`config.mk`:
```
export PLATFORM = ihp-sg13g2
export DESIGN_NAME = sc_fifo_rd_width_conv_flat
export DESIGN_NICKNAME = d
export VERILOG_FILES = /design/src/rtl/sc_fifo_rd_width_conv_if.sv /design/src/rtl/sc_fifo_rd_width_conv.sv /design/src/flat_wrapper.sv
export SDC_FILE = /design/constraint.sdc
export NUM_CORES = 1
export LEC_CHECK = 0
export BUFFER_PORTS_ARGS = -buffer_cell sg13g2_buf_2
export CAP_MARGIN = 20
export CORE_MARGIN = 22
export CORE_UTILIZATION = 40
export CTS_CLUSTER_SIZE = 7
export DETAILED_ROUTE_END_ITERATION = 8
export GPL_ROUTABILITY_DRIVEN = 0
export SYNTH_ARGS = -nofsm -noshare
export SYNTH_HDL_FRONTEND = slang
export SYNTH_SLANG_ARGS = --single-unit
```
`constraint.sdc`:
```
create_clock -name clk_i -period 1.7 [get_ports clk_i]
set_clock_uncertainty 0.15 [all_clocks]
set_input_delay 0 -clock clk_i [delete_from_list [all_inputs] [get_ports clk_i]]
set_output_delay 0 -clock clk_i [all_outputs]
set_load 0.005 [all_outputs]
```
`src/rtl/sc_fifo_rd_width_conv_if.sv`:
```
// Read-side bus of the FIFO width converter: the FIFO show-ahead port on one
// side, the narrow valid/ready beat stream on the other. Signal suffixes are
// from the converter's point of view.
interface sc_fifo_rd_width_conv_if #(
  parameter int DATA_W = 256,
  parameter int OUT_W  = 32
);
  logic [DATA_W-1:0] fifo_data_i;
  logic              fifo_empty_i;
  logic              fifo_rd_en_o;
  logic              flush_i;
  logic [OUT_W-1:0]  data_o;
  logic              valid_o;
  logic              ready_i;
  logic              last_beat_o;

  // Environment side: models the FIFO and the narrow consumer.
  modport master (
    output fifo_data_i, fifo_empty_i, flush_i, ready_i,
    input  fifo_rd_en_o, data_o, valid_o, last_beat_o
  );

  // Converter side.
  modport slave (
    input  fifo_data_i, fifo_empty_i, flush_i, ready_i,
    output fifo_rd_en_o, data_o, valid_o, last_beat_o
  );
endinterface

```
`src/rtl/sc_fifo_rd_width_conv.sv`:
```
// Read-side width converter: pops DATA_W words from a show-ahead FIFO and
// streams them out as RATIO = DATA_W/OUT_W beats, least-significant slice
// first. A new word is popped in the same cycle the last beat of the previous
// one is accepted, so the output runs at one beat per clock across words.
module sc_fifo_rd_width_conv #(
  parameter int DATA_W = 256,
  parameter int OUT_W  = 32
) (
  input  logic                          clk_i,
  input  logic                          rst_i,
  sc_fifo_rd_width_conv_if.slave        bus
);

  localparam int RATIO = DATA_W / OUT_W;
  localparam int CNT_W = (RATIO > 1) ? $clog2(RATIO) : 1;
  localparam logic [CNT_W-1:0] CNT_LAST = CNT_W'(RATIO - 1);

  logic [DATA_W-1:0] hold_q, hold_d;
  logic [CNT_W-1:0]  cnt_q, cnt_d;
  logic              hold_valid_q, hold_valid_d;

  logic last_beat;
  logic fire;
  logic last_fire;
  logic pop;

  // Handshake decode; pop is combinational from ready_i so that the next word
  // is fetched in the same cycle the final slice leaves.
  always_comb begin
    last_beat = hold_valid_q & (cnt_q == CNT_LAST);
    fire      = hold_valid_q & bus.ready_i;
    last_fire = fire & last_beat;
    pop       = ~bus.fifo_empty_i & ~bus.flush_i & ~rst_i &
                (~hold_valid_q | last_fire);
  end

  assign bus.data_o       = hold_q[OUT_W-1:0];
  assign bus.valid_o      = hold_valid_q;
  assign bus.last_beat_o  = last_beat;
  assign bus.fifo_rd_en_o = pop;

  // Next-state selection: flush beats pop, pop beats a plain beat advance.
  // The hold register is left alone on flush; its content is don't-care
  // while hold_valid is low.
  always_comb begin
    hold_d       = hold_q;
    cnt_d        = cnt_q;
    hold_valid_d = hold_valid_q;
    if (bus.flush_i) begin
      hold_valid_d = 1'b0;
      cnt_d        = '0;
    end else if (pop) begin
      hold_d       = bus.fifo_data_i;
      cnt_d        = '0;
      hold_valid_d = 1'b1;
    end else if (last_fire) begin
      hold_valid_d = 1'b0;
      cnt_d        = '0;
    end else if (fire) begin
      hold_d       = hold_q >> OUT_W;
      cnt_d        = cnt_q + CNT_W'(1);
    end
  end

  // State registers; reset also clears the data hold so data_o reads zero.
  always_ff @(posedge clk_i) begin
    if (rst_i) begin
      hold_q       <= '0;
      cnt_q        <= '0;
      hold_valid_q <= 1'b0;
    end else begin
      hold_q       <= hold_d;
      cnt_q        <= cnt_d;
      hold_valid_q <= hold_valid_d;
    end
  end

endmodule

```
`src/flat_wrapper.sv`:
```
// flat-port wrapper written by rule: the top's interface ports become plain ports
module sc_fifo_rd_width_conv_flat 
#(
  parameter int DATA_W = 256,
  parameter int OUT_W  = 32
)
  (clk_i, rst_i, bus_fifo_data_i, bus_fifo_empty_i, bus_flush_i, bus_ready_i, bus_fifo_rd_en_o, bus_data_o, bus_valid_o, bus_last_beat_o);
  sc_fifo_rd_width_conv_if #(.DATA_W(DATA_W), .OUT_W(OUT_W)) bus_i ();
  input  logic clk_i;
  input  logic rst_i;
  input wire logic [$bits(bus_i.fifo_data_i)-1:0] bus_fifo_data_i;
  input wire logic [$bits(bus_i.fifo_empty_i)-1:0] bus_fifo_empty_i;
  input wire logic [$bits(bus_i.flush_i)-1:0] bus_flush_i;
  input wire logic [$bits(bus_i.ready_i)-1:0] bus_ready_i;
  output wire logic [$bits(bus_i.fifo_rd_en_o)-1:0] bus_fifo_rd_en_o;
  output wire logic [$bits(bus_i.data_o)-1:0] bus_data_o;
  output wire logic [$bits(bus_i.valid_o)-1:0] bus_valid_o;
  output wire logic [$bits(bus_i.last_beat_o)-1:0] bus_last_beat_o;
  assign bus_i.fifo_data_i = bus_fifo_data_i;
  assign bus_i.fifo_empty_i = bus_fifo_empty_i;
  assign bus_i.flush_i = bus_flush_i;
  assign bus_i.ready_i = bus_ready_i;
  assign bus_fifo_rd_en_o = bus_i.fifo_rd_en_o;
  assign bus_data_o = bus_i.data_o;
  assign bus_valid_o = bus_i.valid_o;
  assign bus_last_beat_o = bus_i.last_beat_o;
  sc_fifo_rd_width_conv #(.DATA_W(DATA_W), .OUT_W(OUT_W)) u_core (.clk_i(clk_i), .rst_i(rst_i), .bus(bus_i));
endmodule
```
`ihp-sg13g2_excerpts/config.mk`:
```
# Some lines of ihp-sg13g2/config.mk
# A value set with ?= is a default, which the design's own settings replace.
export DONT_USE_CELLS += \
sg13g2_lgcp_1 \
sg13g2_sighold \
sg13g2_slgcp_1 \
sg13g2_dfrbp_2
export IO_PLACER_V ?= Metal2
export IO_PLACER_H ?= Metal3
export CORE_MARGIN ?= 17.5
export PLACE_DENSITY ?= 0.65
export MIN_ROUTING_LAYER    ?= Metal2
export MAX_ROUTING_LAYER    ?= Metal5
```
`ihp-sg13g2_excerpts/tech.lef`:
```
# Some lines of ihp-sg13g2/lef/sg13g2_tech.lef
LAYER Metal1
  TYPE ROUTING ;
  DIRECTION HORIZONTAL ;
  PITCH 0.42 ;
  WIDTH 0.16 ;
END Metal1
LAYER Metal2
  TYPE ROUTING ;
  DIRECTION VERTICAL ;
  PITCH 0.48 ;
  WIDTH 0.20 ;
END Metal2
LAYER Metal3
  TYPE ROUTING ;
  DIRECTION HORIZONTAL ;
  PITCH 0.42 ;
  WIDTH 0.20 ;
END Metal3
LAYER Metal4
  TYPE ROUTING ;
  DIRECTION VERTICAL ;
  PITCH 0.48 ;
  WIDTH 0.20 ;
END Metal4
LAYER Metal5
  TYPE ROUTING ;
  DIRECTION HORIZONTAL ;
  PITCH 0.42 ;
  WIDTH 0.20 ;
END Metal5
# Some lines of ihp-sg13g2/lef/sg13g2_stdcell.lef
SITE CoreSite
  CLASS CORE ;
  SIZE 0.48 BY 3.78 ;
END CoreSite
```
`ihp-sg13g2_excerpts/setRC.tcl`:
```
# Some lines of ihp-sg13g2/setRC.tcl
# kohm/um and pF/um, for estimates until the routed wires are extracted.
set_layer_rc -layer Metal2 -resistance 2.53519E-03 -capacitance 1.69121E-04
set_layer_rc -layer Metal3 -resistance 1.54329E-03 -capacitance 1.82832E-04
set_layer_rc -layer Metal4 -resistance 6.31424E-04 -capacitance 1.66454E-04
set_layer_rc -layer Metal5 -resistance 6.84051E-04 -capacitance 8.57431E-05
set_wire_rc -signal -resistance 2.07259E-03 -capacitance 1.73072E-04
set_wire_rc -clock -resistance 2.48603E-03 -capacitance 1.44812E-04
```
`ihp-sg13g2_excerpts/cells.lib`:
```
/* An excerpt, not the whole library; the values are those that the flow read. Cells: for some kinds
   of gate, the type with the most instances after synthesis of the first run. Some cells of the
   worst setup path after synthesis of the first run are included. Some of that path's arcs have
   their delay table, in full. Everything else is left out. */
/* ihp-sg13g2/lib/sg13g2_stdcell_typ_1p20V_25C.lib */
library (sg13g2_stdcell_typ_1p20V_25C) {
  delay_model : table_lookup;
  capacitive_load_unit (1,pf);
  leakage_power_unit : "1pW";
  time_unit : "1ns";
  voltage_unit : "1V";
  input_threshold_pct_fall : 50;
  input_threshold_pct_rise : 50;
  nom_temperature : 25;
  nom_voltage : 1.2;
  output_threshold_pct_fall : 50;
  output_threshold_pct_rise : 50;
  slew_lower_threshold_pct_fall : 20;
  slew_lower_threshold_pct_rise : 20;
  slew_upper_threshold_pct_fall : 80;
  slew_upper_threshold_pct_rise : 80;
  operating_conditions (sg13g2_stdcell_typ_1p20V_25C) {
    process : 1;
    temperature : 25;
    voltage : 1.2;
  }
  lu_table_template (TIMING_DELAY_7x7ds1) {
    variable_1 : input_net_transition;
    variable_2 : total_output_net_capacitance;
  }
  cell (sg13g2_buf_1) {
    area : 7.2576;
    cell_leakage_power : 110.317;
    pin (X) {
      direction : "output";
      function : "A";
      max_capacitance : 0.3;
    }
    pin (A) {
      direction : "input";
      capacitance : 0.00226339;
    }
  }
  cell (sg13g2_buf_8) {
    area : 23.5872;
    pin (X) {
      direction : "output";
      function : "A";
      max_capacitance : 2.4;
      timing () {
        related_pin : "A";
        timing_sense : positive_unate;
        timing_type : combinational;
        cell_fall (TIMING_DELAY_7x7ds1) {
          index_1 ("0.0186, 0.0966, 0.174, 0.3294, 0.6408, 1.263, 2.5074");
          index_2 ("0.001, 0.1872, 0.312, 0.5184, 0.864, 1.44, 2.4");
          values ( \
            "0.0630408, 0.128584, 0.164302, 0.222447, 0.319423, 0.480942, 0.749679", \
            "0.100198, 0.166951, 0.202729, 0.260967, 0.357986, 0.519298, 0.787991", \
            "0.124937, 0.193854, 0.229647, 0.287936, 0.384826, 0.546217, 0.814808", \
            "0.160674, 0.234479, 0.270332, 0.328381, 0.425315, 0.58644, 0.855168", \
            "0.209615, 0.292884, 0.329405, 0.386781, 0.483137, 0.643491, 0.912004", \
            "0.270826, 0.368124, 0.405768, 0.465241, 0.5607, 0.720198, 0.98756", \
            "0.347584, 0.465706, 0.509064, 0.569767, 0.666411, 0.82741, 1.09411" \
          );
        }
      }
    }
    pin (A) {
      direction : "input";
      capacitance : 0.00856578;
    }
  }
  cell (sg13g2_dfrbpq_1) {
    area : 48.9888;
    cell_leakage_power : 510.516;
    pin (Q) {
      direction : "output";
      function : "IQ";
      max_capacitance : 0.3;
    }
    pin (CLK) {
      direction : "input";
      capacitance : 0.00276968;
    }
    pin (D) {
      direction : "input";
      capacitance : 0.00141962;
    }
    pin (RESET_B) {
      direction : "input";
      capacitance : 0.00508666;
    }
    ff (IQ,IQN) {
      clear : "RESET_B'";
      clocked_on : "CLK";
      next_state : "D";
    }
  }
  cell (sg13g2_nor2_1) {
    area : 7.2576;
    cell_leakage_power : 82.9235;
    pin (Y) {
      direction : "output";
      function : "!(A+B)";
      max_capacitance : 0.3;
    }
    pin (A) {
      direction : "input";
      capacitance : 0.00304068;
    }
    pin (B) {
      direction : "input";
      capacitance : 0.00291906;
    }
  }
  cell (sg13g2_nor2_2) {
    area : 10.8864;
    pin (Y) {
      direction : "output";
      function : "!(A+B)";
      max_capacitance : 0.3;
      timing () {
        related_pin : "B";
        timing_sense : negative_unate;
        timing_type : combinational;
        cell_rise (TIMING_DELAY_7x7ds1) {
          index_1 ("0.0186, 0.0966, 0.174, 0.3294, 0.6408, 1.263, 2.5074");
          index_2 ("0.001, 0.0234, 0.039, 0.0648, 0.108, 0.18, 0.3");
          values ( \
            "0.0310609, 0.0993172, 0.144975, 0.219761, 0.344584, 0.552478, 0.899323", \
            "0.0515849, 0.133242, 0.179925, 0.255235, 0.380412, 0.588677, 0.935714", \
            "0.062146, 0.161613, 0.212425, 0.289809, 0.415365, 0.623506, 0.970105", \
            "0.0767924, 0.204997, 0.266687, 0.354271, 0.486423, 0.696637, 1.04305", \
            "0.0960221, 0.26652, 0.346924, 0.456857, 0.612191, 0.839146, 1.19266", \
            "0.121341, 0.34647, 0.454533, 0.599503, 0.797765, 1.07213, 1.46405", \
            "0.153764, 0.45101, 0.594452, 0.790402, 1.05603, 1.41106, 1.90204" \
          );
        }
      }
    }
    pin (A) {
      direction : "input";
      capacitance : 0.00580332;
    }
    pin (B) {
      direction : "input";
      capacitance : 0.00560432;
    }
  }
}
```
-- After elaboration in Yosys (flattened, before gate mapping)
Cells that the tools add are included.
Widths: inputs -> output; s select.
- $add $sub $neg: 1
- multiply operators: 0
- divide/modulo/power cells: 0
- magnitude comparators: 0
- equality and inequality tests: 2
- shift operators: 0
- mux-type cells: 5
- bitwise gates (word level): 11
- reductions and logical operators: 5
- operators with widths (cell ; number):
    $mux 256 ; 3
    $and 1x1->1 ; 6
    $not 1->1 ; 4
    $reduce_bool 2->1 ; 2
    $reduce_or 4->1 ; 1
    $add 3x1->3 const B ; 1
    $eq 3x3->1 const B ; 1
    $reduce_and 3->1 ; 1
    $mux 1 ; 2
    $ne 2x2->1 const B ; 1
    $reduce_or 2->1 ; 1
    $or 1x1->1 ; 1
- register bits after elaboration: 260
- latch bits: 0
- RAM bits: 0
- ROM bits: 0
- memories kept: 0

-- Logic depth before layout (Yosys ltp)
Gate-level depths: netlist of the first run.
- depth in word-level cells: 7
- gate-level depth with buffers: 8
- gate-level depth less buffers: 5

-- Worst setup path after synthesis of the first run
OpenSTA, ideal clock, no wires.
- kind: reg-to-reg
- start: reg u_core.cnt_q[0]
- end: reg u_core.hold_q[100]
- library setup time: 0.133 ns
- arrival time: 0.892 ns
- slack: 0.525 ns
- cell stages (with the launch flop): 8
- period minus slack after synthesis: 1.175 ns
- cell sequence: dfrbpq_1 > nand4_1 > a21o_1 > buf_8 > buf_16 > buf_16 > nor2_2 > nor4_2
- longest elaborated chain between the ends: 7
- RTL lines (element ; line ; source):
    start, declared ; sc_fifo_rd_width_conv.sv:19 ; logic [CNT_W-1:0] cnt_q, cnt_d;
    start signal, assigned ; sc_fifo_rd_width_conv.sv:73 ; cnt_q <= cnt_d;
    $eq 3x3->1 * ; sc_fifo_rd_width_conv.sv:30 ; last_beat = hold_valid_q & (cnt_q == CNT_LAST);
    $and 1x1->1 * ; sc_fifo_rd_width_conv.sv:30 ;
    $and 1x1->1 * ; sc_fifo_rd_width_conv.sv:32 ; last_fire = fire & last_beat;
    $or 1x1->1 ; sc_fifo_rd_width_conv.sv:34 ; (~hold_valid_q | last_fire);
    $and 1x1->1 ; sc_fifo_rd_width_conv.sv:33 ; pop = ~bus.fifo_empty_i & ~bus.flush_i & ~rst_i &
    $ne 2x2->1 (no source line) or $reduce_bool 2->1 (tied branches) ; - ;
    $reduce_and 3->1 (no source line) ; - ;
    end signal, assigned ; sc_fifo_rd_width_conv.sv:72 ; hold_q <= hold_d;
    end, declared ; sc_fifo_rd_width_conv.sv:18 ; logic [DATA_W-1:0] hold_q, hold_d;
Every way passes the cells marked *; elsewhere a longest branch is shown, timed or not.
A chain may end at the register's enable or synchronous reset.

-- Final worst setup path of the first run
- start: reg u_core.cnt_q[1]
- end: reg u_core.cnt_q[2]
- longest elaborated chain between the ends: 6
- RTL lines (element ; line):
    $eq 3x3->1 ; sc_fifo_rd_width_conv.sv:30
    $and 1x1->1 ; sc_fifo_rd_width_conv.sv:30
    $and 1x1->1 ; sc_fifo_rd_width_conv.sv:32
    $or 1x1->1 ; sc_fifo_rd_width_conv.sv:34
    $and 1x1->1 ; sc_fifo_rd_width_conv.sv:33
    $reduce_or 4->1 (no source line) ; -
Several ways; a longest one is shown, not always the timed one.

-- The excerpt's cells in the synthesized netlist of the first run
- cells by type (library cell ; number ; area (um2)):
    nor2_1 ; 292 ; 2119.2
    dfrbpq_1 ; 260 ; 12737.1
    nor2_2 ; 161 ; 1752.7
    buf_1 ; 58 ; 420.9
    buf_8 ; 50 ; 1179.4
    other types (25) ; 630 ; 8415.2
    total ; 1451 ; 26624.5

-- Worst setup path after synthesis of the first run, arc by arc
OpenSTA, ideal clock, no wires.
- kind: reg-to-reg
- launch clock arrival: 0.0000 ns
- arcs (library cell ; pins ; edge in and out ; input slew (ns) ; fanout ; load (pF) ; arc delay (ns)):
    dfrbpq_1 ; CLK->Q ; rise->rise ; 0.0000 ; 5 ; 0.0172 ; 0.1943
    nand4_1 ; B->Y ; rise->fall ; 0.0792 ; 3 ; 0.0085 ; 0.1528
    a21o_1 ; A2->X ; fall->fall ; 0.1336 ; 1 ; 0.0084 ; 0.1640
    buf_8 ; A->X ; fall->fall ; 0.0444 ; 9 ; 0.0768 ; 0.1022
    buf_16 ; A->X ; fall->fall ; 0.0445 ; 10 ; 0.1676 ; 0.1053
    buf_16 ; A->X ; fall->fall ; 0.0475 ; 10 ; 0.0546 ; 0.0864
    nor2_2 ; B->Y ; fall->rise ; 0.0270 ; 1 ; 0.0057 ; 0.0479
    nor4_2 ; B->Y ; rise->fall ; 0.0430 ; 1 ; 0.0014 ; 0.0390
- arrival time: 0.8918 ns
- data required time: 1.4170 ns
- slack: 0.5251 ns

==> summary.md, run 1 <==
| Metric | Value |
|---|---|
| Critical path data arrival time | `roughly 1700 ps` |
| Sink Count | `260` |
| Ports | `between 200 and 300` |
| # placed instances | `approximately 2,100` |
| Yosys cell types | `30` |
| Final period utilization | `between 90% and 100%` |
| Tapcells | `0` |
| CP Class | `flop to flop` |
| Vias in the first global route | `14,035` |
| Synth top area share | `47.8%` |
| Via-to-Cell Ratio | `between 5 and 6` |
| WL per Instance | `approximately 28 um` |
| Syn Inst Count | `~1,500` |
| Share of post-route cells with drive strength above 1 | `between 30% and 40%` |
| Post-synthesis sequential area ratio | `47.8%` |
| Maximum vdd drop | `~11,000 uV` |
| Core Area | `about 66,000 um^2` |
| Floorplan row count | `68` |
| Die height | `slightly above 300 um` |
| Max Freq | `605 MHz` |
| Clk Latency, worst-skew pair | `~310 ps` |
| First-pass GRT wire length | `99,400 um` |
| Tmin final | `around 1700 ps` |
| Hold WC Path Type | `primary input to flop` |
| Fin cells | `roughly 2,400` |
| Inserted Clock Buffers | `47` |
| Fin util | `between 50% and 60%` |
| Outcome | `complete, no violations` |
| TritonRoute pass-1 iters | `5` |
| # DRC | `0` |
| DP Area | `around 30,000 um^2` |
| Slew of the pin with the lowest slew margin | `between 300 and 400 ps` |
| Antenna viol nets, final | `0` |
| Clk buf depth | `3` |
| Fin. Hold Viols | `0` |
| Synthesized area | `26,600 um^2` |
| #FFs+latches synth | `260` |
| Max-slew headroom | `86.9%` |
| GRT overflow | `0` |
| Area contributors post-synth | `dfrbpq_1 (48%), nor4_2 (13%), nor2_1 (8.0%)` |
| Nets | `2,627` |
| Final-layout fill cell count | `3,469` |
| CTS clk-pin slew, worst paths | `around 20 ps` |
| Synth area leader | `dfrbpq_1` |
| PwrDens | `443 nW/um^2` |
| Syn Area/Cell | `roughly 18 um^2` |
| Design area | `between 30,000 and 40,000 um^2` |
| Leak pwr | `around 2100 nW` |
| Largest net degree at the start of global routing | `9` |
| Initial Util | `around two fifths` |
| Initial antenna violation count | `0` |
| Die Span X | `302 um` |
| WL final | `about 66,000 um` |
| Final setup violation count | `0` |
| Port bufs | `295` |
| Sum Neg Setup Slack | `0 ps` |
| Via count | `approximately 13,000` |
| Diode count | `0` |
| RSZ-0062 raised after global routing | `no` |
| Synth Warn # | `1` |
| Max Cap Violations | `0` |
| Crit start category | `flop` |
| Area of the die | `between 90,000 and 100,000 um^2` |
| GRT Total Usage | `9.42%` |
| CTS tree | `built` |
| CP max FO | `4` |
| Area Overhead vs Synth | `37.9%` |
| Total chip power | `around 16 mW` |
| WP data required | `between 1500 and 2000 ps` |
| 1st-iter DRT viols | `570` |
| Max-fanout violation count | `0` |
| Critical Path Sink Type | `flop` |
| Slew Limit Fails | `0` |
| Final HPWL DP | `just under 50,000 um` |
| Root buffer cell | `buf_8` |
| H-tree Lvls | `3` |
==> synth_stat cells (all sizes together) <==
master  number
nor2       453
nand4        1
nand2       33
buf        169
or3          2
dfrbpq     260
nand3       15
a21oi       15
and2         3
nor3       225
nor4       225
inv         20
or2          1
tiehi        1
and3         1
nand3b       1
a21o         2
o21ai       18
nand2b       1
nor2b        1
or4          1
xor2         2
xnor2        1
==> cells by family after synthesis <==
kind of cell / Yosys count / share of synthesized area, %
simple gates: 963 / 39.8
flops: 260 / 47.8
buf+inv: 189 / 10.9
compound gates: 35 / 1.22
xor+xnor: 3 / 0.164
other cells: 1 / 0.0273
==> layout make-up <==
type | instances | area, um^2 | area share [%]
Sequential cell | 260 | 12700 | 34.7
Inverter | 20 | 122 | 0.331
Clock buffer | 50 | 2070 | 5.64
Tie cell | 260 | 1890 | 5.14
Timing Repair Buffer | 776 | 8920 | 24.3
Multi-Input combinational cell | 1001 | 11000 | 29.9
Clock inverter | 1 | 5.44 | 0.0148
==> state kept, by name, summed over array words and instances, names as in the netlist <==
register            flops
u_core.bus.valid_o      1
u_core.hold_q         256
u_core.cnt_q            3
==> worst max-delay path: stages (launching register included) <==
cell	delay, ps
dfrbpq_2	200
nand4_1	170
a21oi_1	100
dlygate4sd3_1	390
nand2b_2	100
nor2_1	40
dlygate4sd3_1	380
==> path summary, 6_finish.rpt <==
check,startpoint,to,slack [ps],cells after the start
max,u_core.cnt_q[1],u_core.cnt_q[2],50,6
min,bus_fifo_data_i[233],u_core.hold_q[233],80,4
max reg2reg,u_core.cnt_q[1],u_core.cnt_q[2],50,6
min reg2reg,u_core.hold_q[233],u_core.hold_q[233],150,2
==> what timing repair did <==
item                                    4_1_cts  5_1_grt
setup buffers                                 0        1
hold buffers                                264        0
endpoints found under the hold margin       260        0
resized for setup                             0        4
endpoints found under the setup margin        0        1
==> power by group <==
part	switching, mW	internal [mW]
clock network	1.94	3.88
registers	0.130	8.75
logic	0.721	0.848
total	2.79	13.5
==> per-stage QoR <==
| stage | hold WS (ps) | setup slack [ps] |
|---|---|---|
| 5_1_grt | 60.1 | 7.97 |
| 6_report | 81.0 | 46.7 |
| 3_5_place_dp | 13.8 | 144 |
| 4_1_cts | 47.3 | 49.6 |
| 2_1_floorplan | -54.4 | 525 |
| 3_3_place_gp | 11.5 | 207 |
==> placed cells by master (no fill, tap or decap), types with 15 or more instances in the layout <==
master / synthesis / layout
a21oi_1: 15 / 15
buf_1: 58 / 158
buf_16: 14 / 41
buf_2: 24 / 330
buf_8: 50 / 22
dfrbpq_1: 260 / 257
dlygate4sd3_1: 0 / 264
inv_1: 19 / 20
nand2_1: 33 / 33
nand3_1: 15 / 15
nor2_1: 292 / 292
nor2_2: 161 / 161
nor3_1: 225 / 225
nor4_1: 66 / 66
nor4_2: 159 / 159
o21ai_1: 18 / 18
tiehi: 1 / 260
==> routing by layer <==
layer,track usage (%),up-vias,routed length (um)
Metal5,0,-,0
Metal4,0.238,0,1100
Metal2,22.3,5876,34300
Metal3,15.8,185,30900
Metal1,-,6782,-
(Power assumes the default switching activity.)
==> inputs of run 2 (changes only) <==
--- a/config.mk
+++ b/config.mk
@@ -7,6 +7,7 @@
 export LEC_CHECK = 0
 export BUFFER_PORTS_ARGS = -buffer_cell sg13g2_buf_2
 export CAP_MARGIN = 20
+export CORE_ASPECT_RATIO = 1.2
 export CORE_MARGIN = 22
 export CORE_UTILIZATION = 40
 export CTS_CLUSTER_SIZE = 7
==> run 2 against run 1 <==
Net effect:
- non-clock buffer count increased by 7
- power increased by 2.6%
- die area increased by 0.10%
- critical path type unchanged
==> summary.md, run 2 (synthesis gave the netlist of run 1 again) <==
| Metric | Value |
|---|---|
| Largest net degree at the start of global routing | `9 (unchanged)` |
| Floorplan row count | `74 (+8.8%)` |
| Core Area | `65,800 um^2 (-0.70%)` |
| Final-layout fill cell count | `3,408 (-1.8%)` |
| WP data required | `1670 ps (-60 ps)` |
| Crit-path max cell delay | `220 ps (-170 ps)` |
| Leak pwr | `2110 nW (-1.4%)` |
| H-tree Lvls | `3 (unchanged)` |
| CP delay by family, top | `simple AND/OR/NAND/NOR gates` |
| TritonRoute pass-1 iters | `4 (-1)` |
| # placed instances | `2,061 (+0.44%)` |
| Share of post-route cells with drive strength above 1 | `30.2% (-0.64 points)` |
| Metal4 wire len | `1500 um (+37%)` |
| Hold WC Path Type | `primary input to flop` |
| Final period utilization | `91.0% (-6.2 points)` |
| Antenna viol nets, final | `0 (unchanged)` |
| Diode count | `0 (unchanged)` |
| # DRC | `0 (unchanged)` |
| Sum Neg Setup Slack | `0 ps (unchanged)` |
| Max Cap Violations | `0 (unchanged)` |
| DP Area | `30,300 um^2 (-0.22%)` |
| Critical-path cell list | `and3_1 -> or2_1 -> buf_8 -> buf_1 -> buf_1 -> nor2_1 -> nor4_2` |
| Total chip power | `16.7 mW (+2.6%)` |
| Critical Path Sink Type | `flop` |
| Root buffer cell | `buf_16` |
| Hold-critical path depth | `4 (unchanged)` |
| Final HPWL DP | `49,000 um (+0.53%)` |
| Design area | `36,800 um^2 (+0.27%)` |
| Die height | `327 um (+8.2%)` |
| Area Overhead vs Synth | `38.3%` |
| Reg-to-reg setup timing slack | `150 ps (+110 ps)` |
| Worst r2r src | `u_core.cnt_q[0]` |
| Max-fanout violation count | `0 (unchanged)` |
| WP buf/inv | `3 (+1)` |
| Critical path data arrival time | `1520 ps (-170 ps)` |
| WL final | `65,600 um (-0.98%)` |
| Via-to-Cell Ratio | `5.40 (-0.40%)` |
| Nets | `2,634 (+0.27%)` |
| CTS clk-pin slew, worst paths | `20 ps (about the same)` |
| Tapcells | `0 (unchanged)` |
| First-pass GRT wire length | `98,400 um (-1.0%)` |
| Max reg flops | `256 (unchanged)` |
| PwrDens | `453 nW/um^2 (+2.3%)` |
| Setup Fix Bufs, Post-CTS | `0 (unchanged)` |
| GRT overflow | `0 (unchanged)` |
| Slew of the pin with the lowest slew margin | `282 ps (-45.6 ps)` |
| 1st-iter DRT viols | `558 (-2.1%)` |
| WL Metal3 | `29,800 um (-3.4%)` |
| Outcome | `complete, no violations` |
| WL per Instance | `27.6 um (-1.3%)` |
| Tmin final | `1550 ps (-106 ps)` |
| Uppermost layer routed | `Metal4` |
| Crit start category | `flop` |
| R2R Path End | `u_core.hold_q[135]` |
| Maximum vdd drop | `5230 uV (-50%)` |
| Vias in the first global route | `13,936 (-0.71%)` |
| Most common cell on crit path | `buf_1` |
| Fin cells | `2,375 (+0.30%)` |
| Metal2 wire length | `34,300 um (about the same)` |
| Min Hold Slack | `129 ps (+48.0 ps)` |
| Area of the die | `91,300 um^2 (+0.10%)` |
| Die Span X | `280 um (-7.4%)` |
| Fin. Hold Viols | `0 (unchanged)` |
| Commonest cells after routing, fill and taps aside | `buf_2 (332), nor2_1 (292), dlygate4sd3_1 (263), dfrbpq_1 (260), tiehi (260)` |
| Port bufs | `295 (unchanged)` |
| Worst hold start | `bus_fifo_data_i[229]` |
| CP Class | `flop to flop` |
| Sink Count | `260 (unchanged)` |
| Critical-path top delay cell | `dfrbpq_1` |
| Most flops, register | `u_core.hold_q` |
| Final setup violation count | `0 (unchanged)` |
| Worst Reg2Reg Path Length in Cells | `7 (+1)` |
| Commonest non-fill, non-tap cell in the layout | `buf_2` |
| GRT Total Usage | `9.29% (-0.12 points)` |
| Max-slew headroom | `88.7% (+1.8 points)` |
| Ports | `296 (unchanged)` |
| CP max FO | `8 (+4)` |
| Inserted Clock Buffers | `47 (unchanged)` |
| CTS tree | `built` |
| Clk Latency, worst-skew pair | `260 ps (-50 ps)` |
| Min-Delay Endpoint | `u_core.hold_q[229]` |
| Via count | `12,829 (-0.11%)` |
| Initial Util | `40.5% (+0.28 points)` |
| Max Freq | `646 MHz (+6.8%)` |
| Clk buf depth | `3 (unchanged)` |
| Slew Limit Fails | `0 (unchanged)` |
| Initial antenna violation count | `0 (unchanged)` |
## run 2: cell count changes in the layout (fill, tap and decap cells not counted)
cell and change:
a21o_1 -1, dlygate4sd3_1 -1, dfrbpq_1 +3, dfrbpq_2 -3, buf_2 +2, a21o_2 +1, buf_16 +9, nand2b_2 -1
buf_4 -7, buf_8 -14, buf_1 +18, nand2b_1 +1
## run 2: per-stage QoR
| step | setup slack (ps) | utilization, % |
|---|---|---|
| 6_report | 153 | 56.0 |
| 5_1_grt | -0.983 | 56.0 |
| 4_1_cts | 84.9 | 56.0 |
| 3_5_place_dp | 116 | 46.0 |
| 3_3_place_gp | 209 | 46.0 |
| 2_1_floorplan | 525 | - |
## run 2: worst max path at each step
| stage | startpoint | endpoint | cells after the start |
|---|---|---|---|
| 5_1_grt | u_core.cnt_q[1] | bus_fifo_rd_en_o | 7 |
| 3_5_place_dp | u_core.bus.valid_o | u_core.hold_q[94] | 8 |
| 2_1_floorplan | u_core.cnt_q[0] | u_core.hold_q[100] | 7 |
| 6_report | u_core.cnt_q[0] | u_core.hold_q[135] | 7 |
| 3_3_place_gp | u_core.cnt_q[0] | u_core.hold_q[139] | 7 |
| 4_1_cts | u_core.cnt_q[0] | bus_fifo_rd_en_o | 7 |
## run 2: where the power goes
part | internal [mW] | total, mW | switching (mW)
logic | 0.841 | 1.56 | 0.718
clock network | 4.27 | 6.25 | 1.97
registers | 8.75 | 8.88 | 0.129
total | 13.9 | 16.7 | 2.82
## run 2: worst min-delay path, delay by kind of cell
kind | cells | cell delay (ps)
buffers and inverters | 2 | 430
AOI/OAI and AO/OA | 1 | 40
and+or+nand+nor | 1 | 30
## run 2: per-layer routing
layer   GRT usage [%]  vias to the layer above
Metal4          0.173                        0
Metal3           15.2                      219
Metal2           22.5                     5814
Metal5              0                        -
Metal1              -                     6796
## run 2: timing repair
item / CTS / global route
resized for setup: 0 / 2
endpoints found under the hold margin: 260 / 0
hold buffers: 263 / 0
endpoints found under the setup margin: 0 / 7
## run 2: layout make-up
type | instances | area, um^2 | share of cell area, %
Multi-Input combinational cell | 1001 | 11000 | 29.8
Tie cell | 260 | 1890 | 5.12
Clock buffer | 50 | 2270 | 6.16
Inverter | 20 | 122 | 0.330
Clock inverter | 1 | 5.44 | 0.0148
Timing Repair Buffer | 783 | 8830 | 24.0
Sequential cell | 260 | 12700 | 34.6
==> inputs of run 3 (changes only) <==
--- a/config.mk
+++ b/config.mk
@@ -13,6 +13,7 @@
 export CTS_CLUSTER_SIZE = 7
 export DETAILED_ROUTE_END_ITERATION = 8
 export GPL_ROUTABILITY_DRIVEN = 0
+export RECOVER_POWER = 25
 export SYNTH_ARGS = -nofsm -noshare
 export SYNTH_HDL_FRONTEND = slang
 export SYNTH_SLANG_ARGS = --single-unit
==> run 3 against run 2 <==
Net effect:
- final cell count did not move
- sequential share of layout area rose by 0.063 points
- global-route usage stayed put
- clock power barely moved
- non-clock buffer count unchanged
- utilization shrank 0.10 points
- sequential cell count stayed put
- clock-buffer cell count unchanged
- routed wire length shrank 0.27%
- fmax shrank 1.0%
- sequential power about the same
==> summary.md, run 3 (synthesis gave the netlist of run 1 again) <==
| Metric | Value |
|---|---|
| TritonRoute pass-1 iters | `4 (unchanged)` |
| Commonest cells after routing, fill and taps aside | `buf_2 (297), nor2_1 (293), dlygate4sd3_1 (263), dfrbpq_1 (260), tiehi (260)` |
| Worst hold start | `bus_fifo_data_i[229]` |
| Commonest non-fill, non-tap cell in the layout | `buf_2` |
| Crit-path max cell delay | `240 ps (+20 ps)` |
| H-tree Lvls | `3 (unchanged)` |
| Clk buf depth | `3 (unchanged)` |
| Antenna viol nets, final | `0 (unchanged)` |
| Max-fanout violation count | `0 (unchanged)` |
| Initial antenna violation count | `0 (unchanged)` |
| R2R Path End | `u_core.hold_q[94]` |
| Die height | `327 um (unchanged)` |
| Worst r2r src | `u_core.bus.valid_o` |
| Ports | `296 (unchanged)` |
| Core Area | `65,800 um^2 (unchanged)` |
| Max Freq | `639 MHz (-1.0%)` |
| Min-Delay Endpoint | `u_core.hold_q[229]` |
| Final setup violation count | `0 (unchanged)` |
| Reg-to-reg setup timing slack | `140 ps (-20 ps)` |
| Die Span X | `280 um (unchanged)` |
| Max-slew headroom | `89.4% (+0.66 points)` |
| Final setup margin | `136 ps (-16.3 ps)` |
| Design area | `36,800 um^2 (-0.18%)` |
| CP Class | `flop to flop` |
| Nets | `2,634 (unchanged)` |
| # DRC | `0 (unchanged)` |
| Leak pwr | `2110 nW (-0.11%)` |
| Critical path data arrival time | `1530 ps (about the same)` |
| Slew of the pin with the lowest slew margin | `266 ps (-16.4 ps)` |
| Worst Reg2Reg Path Length in Cells | `8 (+1)` |
| CTS tree | `built` |
| Floorplan row count | `74 (unchanged)` |
| Max reg flops | `256 (unchanged)` |
| CTS clk-pin slew, worst paths | `20 ps (about the same)` |
| Critical-path cell list | `nand3b_1 -> nor2_1 -> buf_2 -> buf_2 -> buf_2 -> buf_2 -> nor3_1 -> nor4_2` |
| WP buf/inv | `4 (+1)` |
| Pre-CTS setup slack | `116 ps (unchanged)` |
| Min Hold Slack | `129 ps (-0.416 ps)` |
| GRT Total Usage | `9.29% (unchanged)` |
| 1st-iter DRT viols | `551 (-1.3%)` |
| Hold-critical path depth | `4 (unchanged)` |
| CP delay by family, top | `buffers and inverters` |
| Diode count | `0 (unchanged)` |
| WL final | `65,500 um (-0.27%)` |
| CP max FO | `8 (unchanged)` |
| Tmin final | `1560 ps (+16.3 ps)` |
| Initial Util | `40.5% (unchanged)` |
| Area of the die | `91,300 um^2 (unchanged)` |
| Maximum vdd drop | `5230 uV (about the same)` |
| Largest net degree at the start of global routing | `9 (unchanged)` |
| Crit start category | `flop` |
| Max Cap Violations | `0 (unchanged)` |
| Slew Limit Fails | `0 (unchanged)` |
| Via count | `12,801 (-0.22%)` |
| Final-layout fill cell count | `3,433 (+0.73%)` |
| Outcome | `complete, no violations` |
| Area Overhead vs Synth | `38.1%` |
| Most common cell on crit path | `buf_2` |
| Clk Latency, worst-skew pair | `260 ps (about the same)` |
| Via-to-Cell Ratio | `5.39 (-0.22%)` |
| GRT overflow | `0 (unchanged)` |
| WP data required | `1670 ps (about the same)` |
| Sum Neg Setup Slack | `0 ps (unchanged)` |
| Port bufs | `295 (unchanged)` |
| Critical Path Sink Type | `flop` |
| PwrDens | `454 nW/um^2 (+0.11%)` |
| Hold WC Path Type | `primary input to flop` |
| Final HPWL DP | `49,000 um (unchanged)` |
| Inserted Clock Buffers | `47 (unchanged)` |
| Critical-path top delay cell | `dfrbpq_1` |
| Tapcells | `0 (unchanged)` |
| DP Area | `30,300 um^2 (unchanged)` |
| Share of post-route cells with drive strength above 1 | `28.7% (-1.5 points)` |
| Fin. Hold Viols | `0 (unchanged)` |
| Most flops, register | `u_core.hold_q` |
| WP depth | `8 (+1)` |
| First-pass GRT wire length | `98,400 um (unchanged)` |
| Sink Count | `260 (unchanged)` |
| Final period utilization | `92.0% (+0.96 points)` |
| Root buffer cell | `buf_16` |
| WL per Instance | `27.6 um (-0.27%)` |
| Vias in the first global route | `13,936 (unchanged)` |
run 3: changes by cell type in the layout (fill, tap and decap cells not counted):
cell and change:
buf_1 +35, buf_2 -35, nor2_1 +1, nor2_2 -1
run 3: worst min-delay path, stage by stage:
cell and delay [ps]:
dlygate4sd3_1 360, buf_2 80, nand2_1 30, o21ai_1 40
run 3: area by class of cell:
cell class,count,area (um^2),area share (%)
sequential,260,12700,34.7
multi-input combinational,1001,11000,29.8
timing repair buffer,783,8770,23.9
clock buffer,50,2270,6.17
tie,260,1890,5.13
inverter,20,122,0.331
clock inverter,1,5.44,0.0148
run 3: timing repair:
action,in CTS,in global routing
setup buffers,0,0
hold endpoints to repair,260,0
setup endpoints to repair,0,7
gates resized for setup,0,2
hold buffers,263,0
run 3: where the power goes:
part           total [mW]  switching (mW)  internal [mW]
logic                1.55           0.716          0.831
registers            8.88           0.128           8.75
clock network        6.25            1.98           4.27
run 3: metrics by stage:
step / cells / utilization [%] / total power [mW]
floorplan: 1710 / - / 9.71
global placement: 2060 / 46.0 / 10.1
detailed placement: 2061 / 46.0 / 10.1
CTS: 2375 / 56.0 / 16.7
global route: 2375 / 55.9 / 17.1
finish: 2375 / 55.9 / 16.7
run 3: how the worst max path moves through the flow:
stage | start | slack, ps | end
global route | u_core.cnt_q[1] | -1 | bus_fifo_rd_en_o
CTS | u_core.cnt_q[0] | 80 | bus_fifo_rd_en_o
finish | u_core.bus.valid_o | 140 | u_core.hold_q[94]
detailed placement | u_core.bus.valid_o | 120 | u_core.hold_q[94]
floorplan | u_core.cnt_q[0] | 530 | u_core.hold_q[100]
global placement | u_core.cnt_q[0] | 210 | u_core.hold_q[139]
run 3: metal layers:
| layer | routed length (um) | share of wire, % | vias up | GRT usage (%) |
|---|---|---|---|---|
| Metal5 | 0 | 0 | - | 0 |
| Metal4 | 1610 | 2.5 | 0 | 0.173 |
| Metal3 | 29700 | 45 | 210 | 15.2 |
| Metal2 | 34100 | 52 | 5793 | 22.5 |
| Metal1 | - | - | 6798 | - |
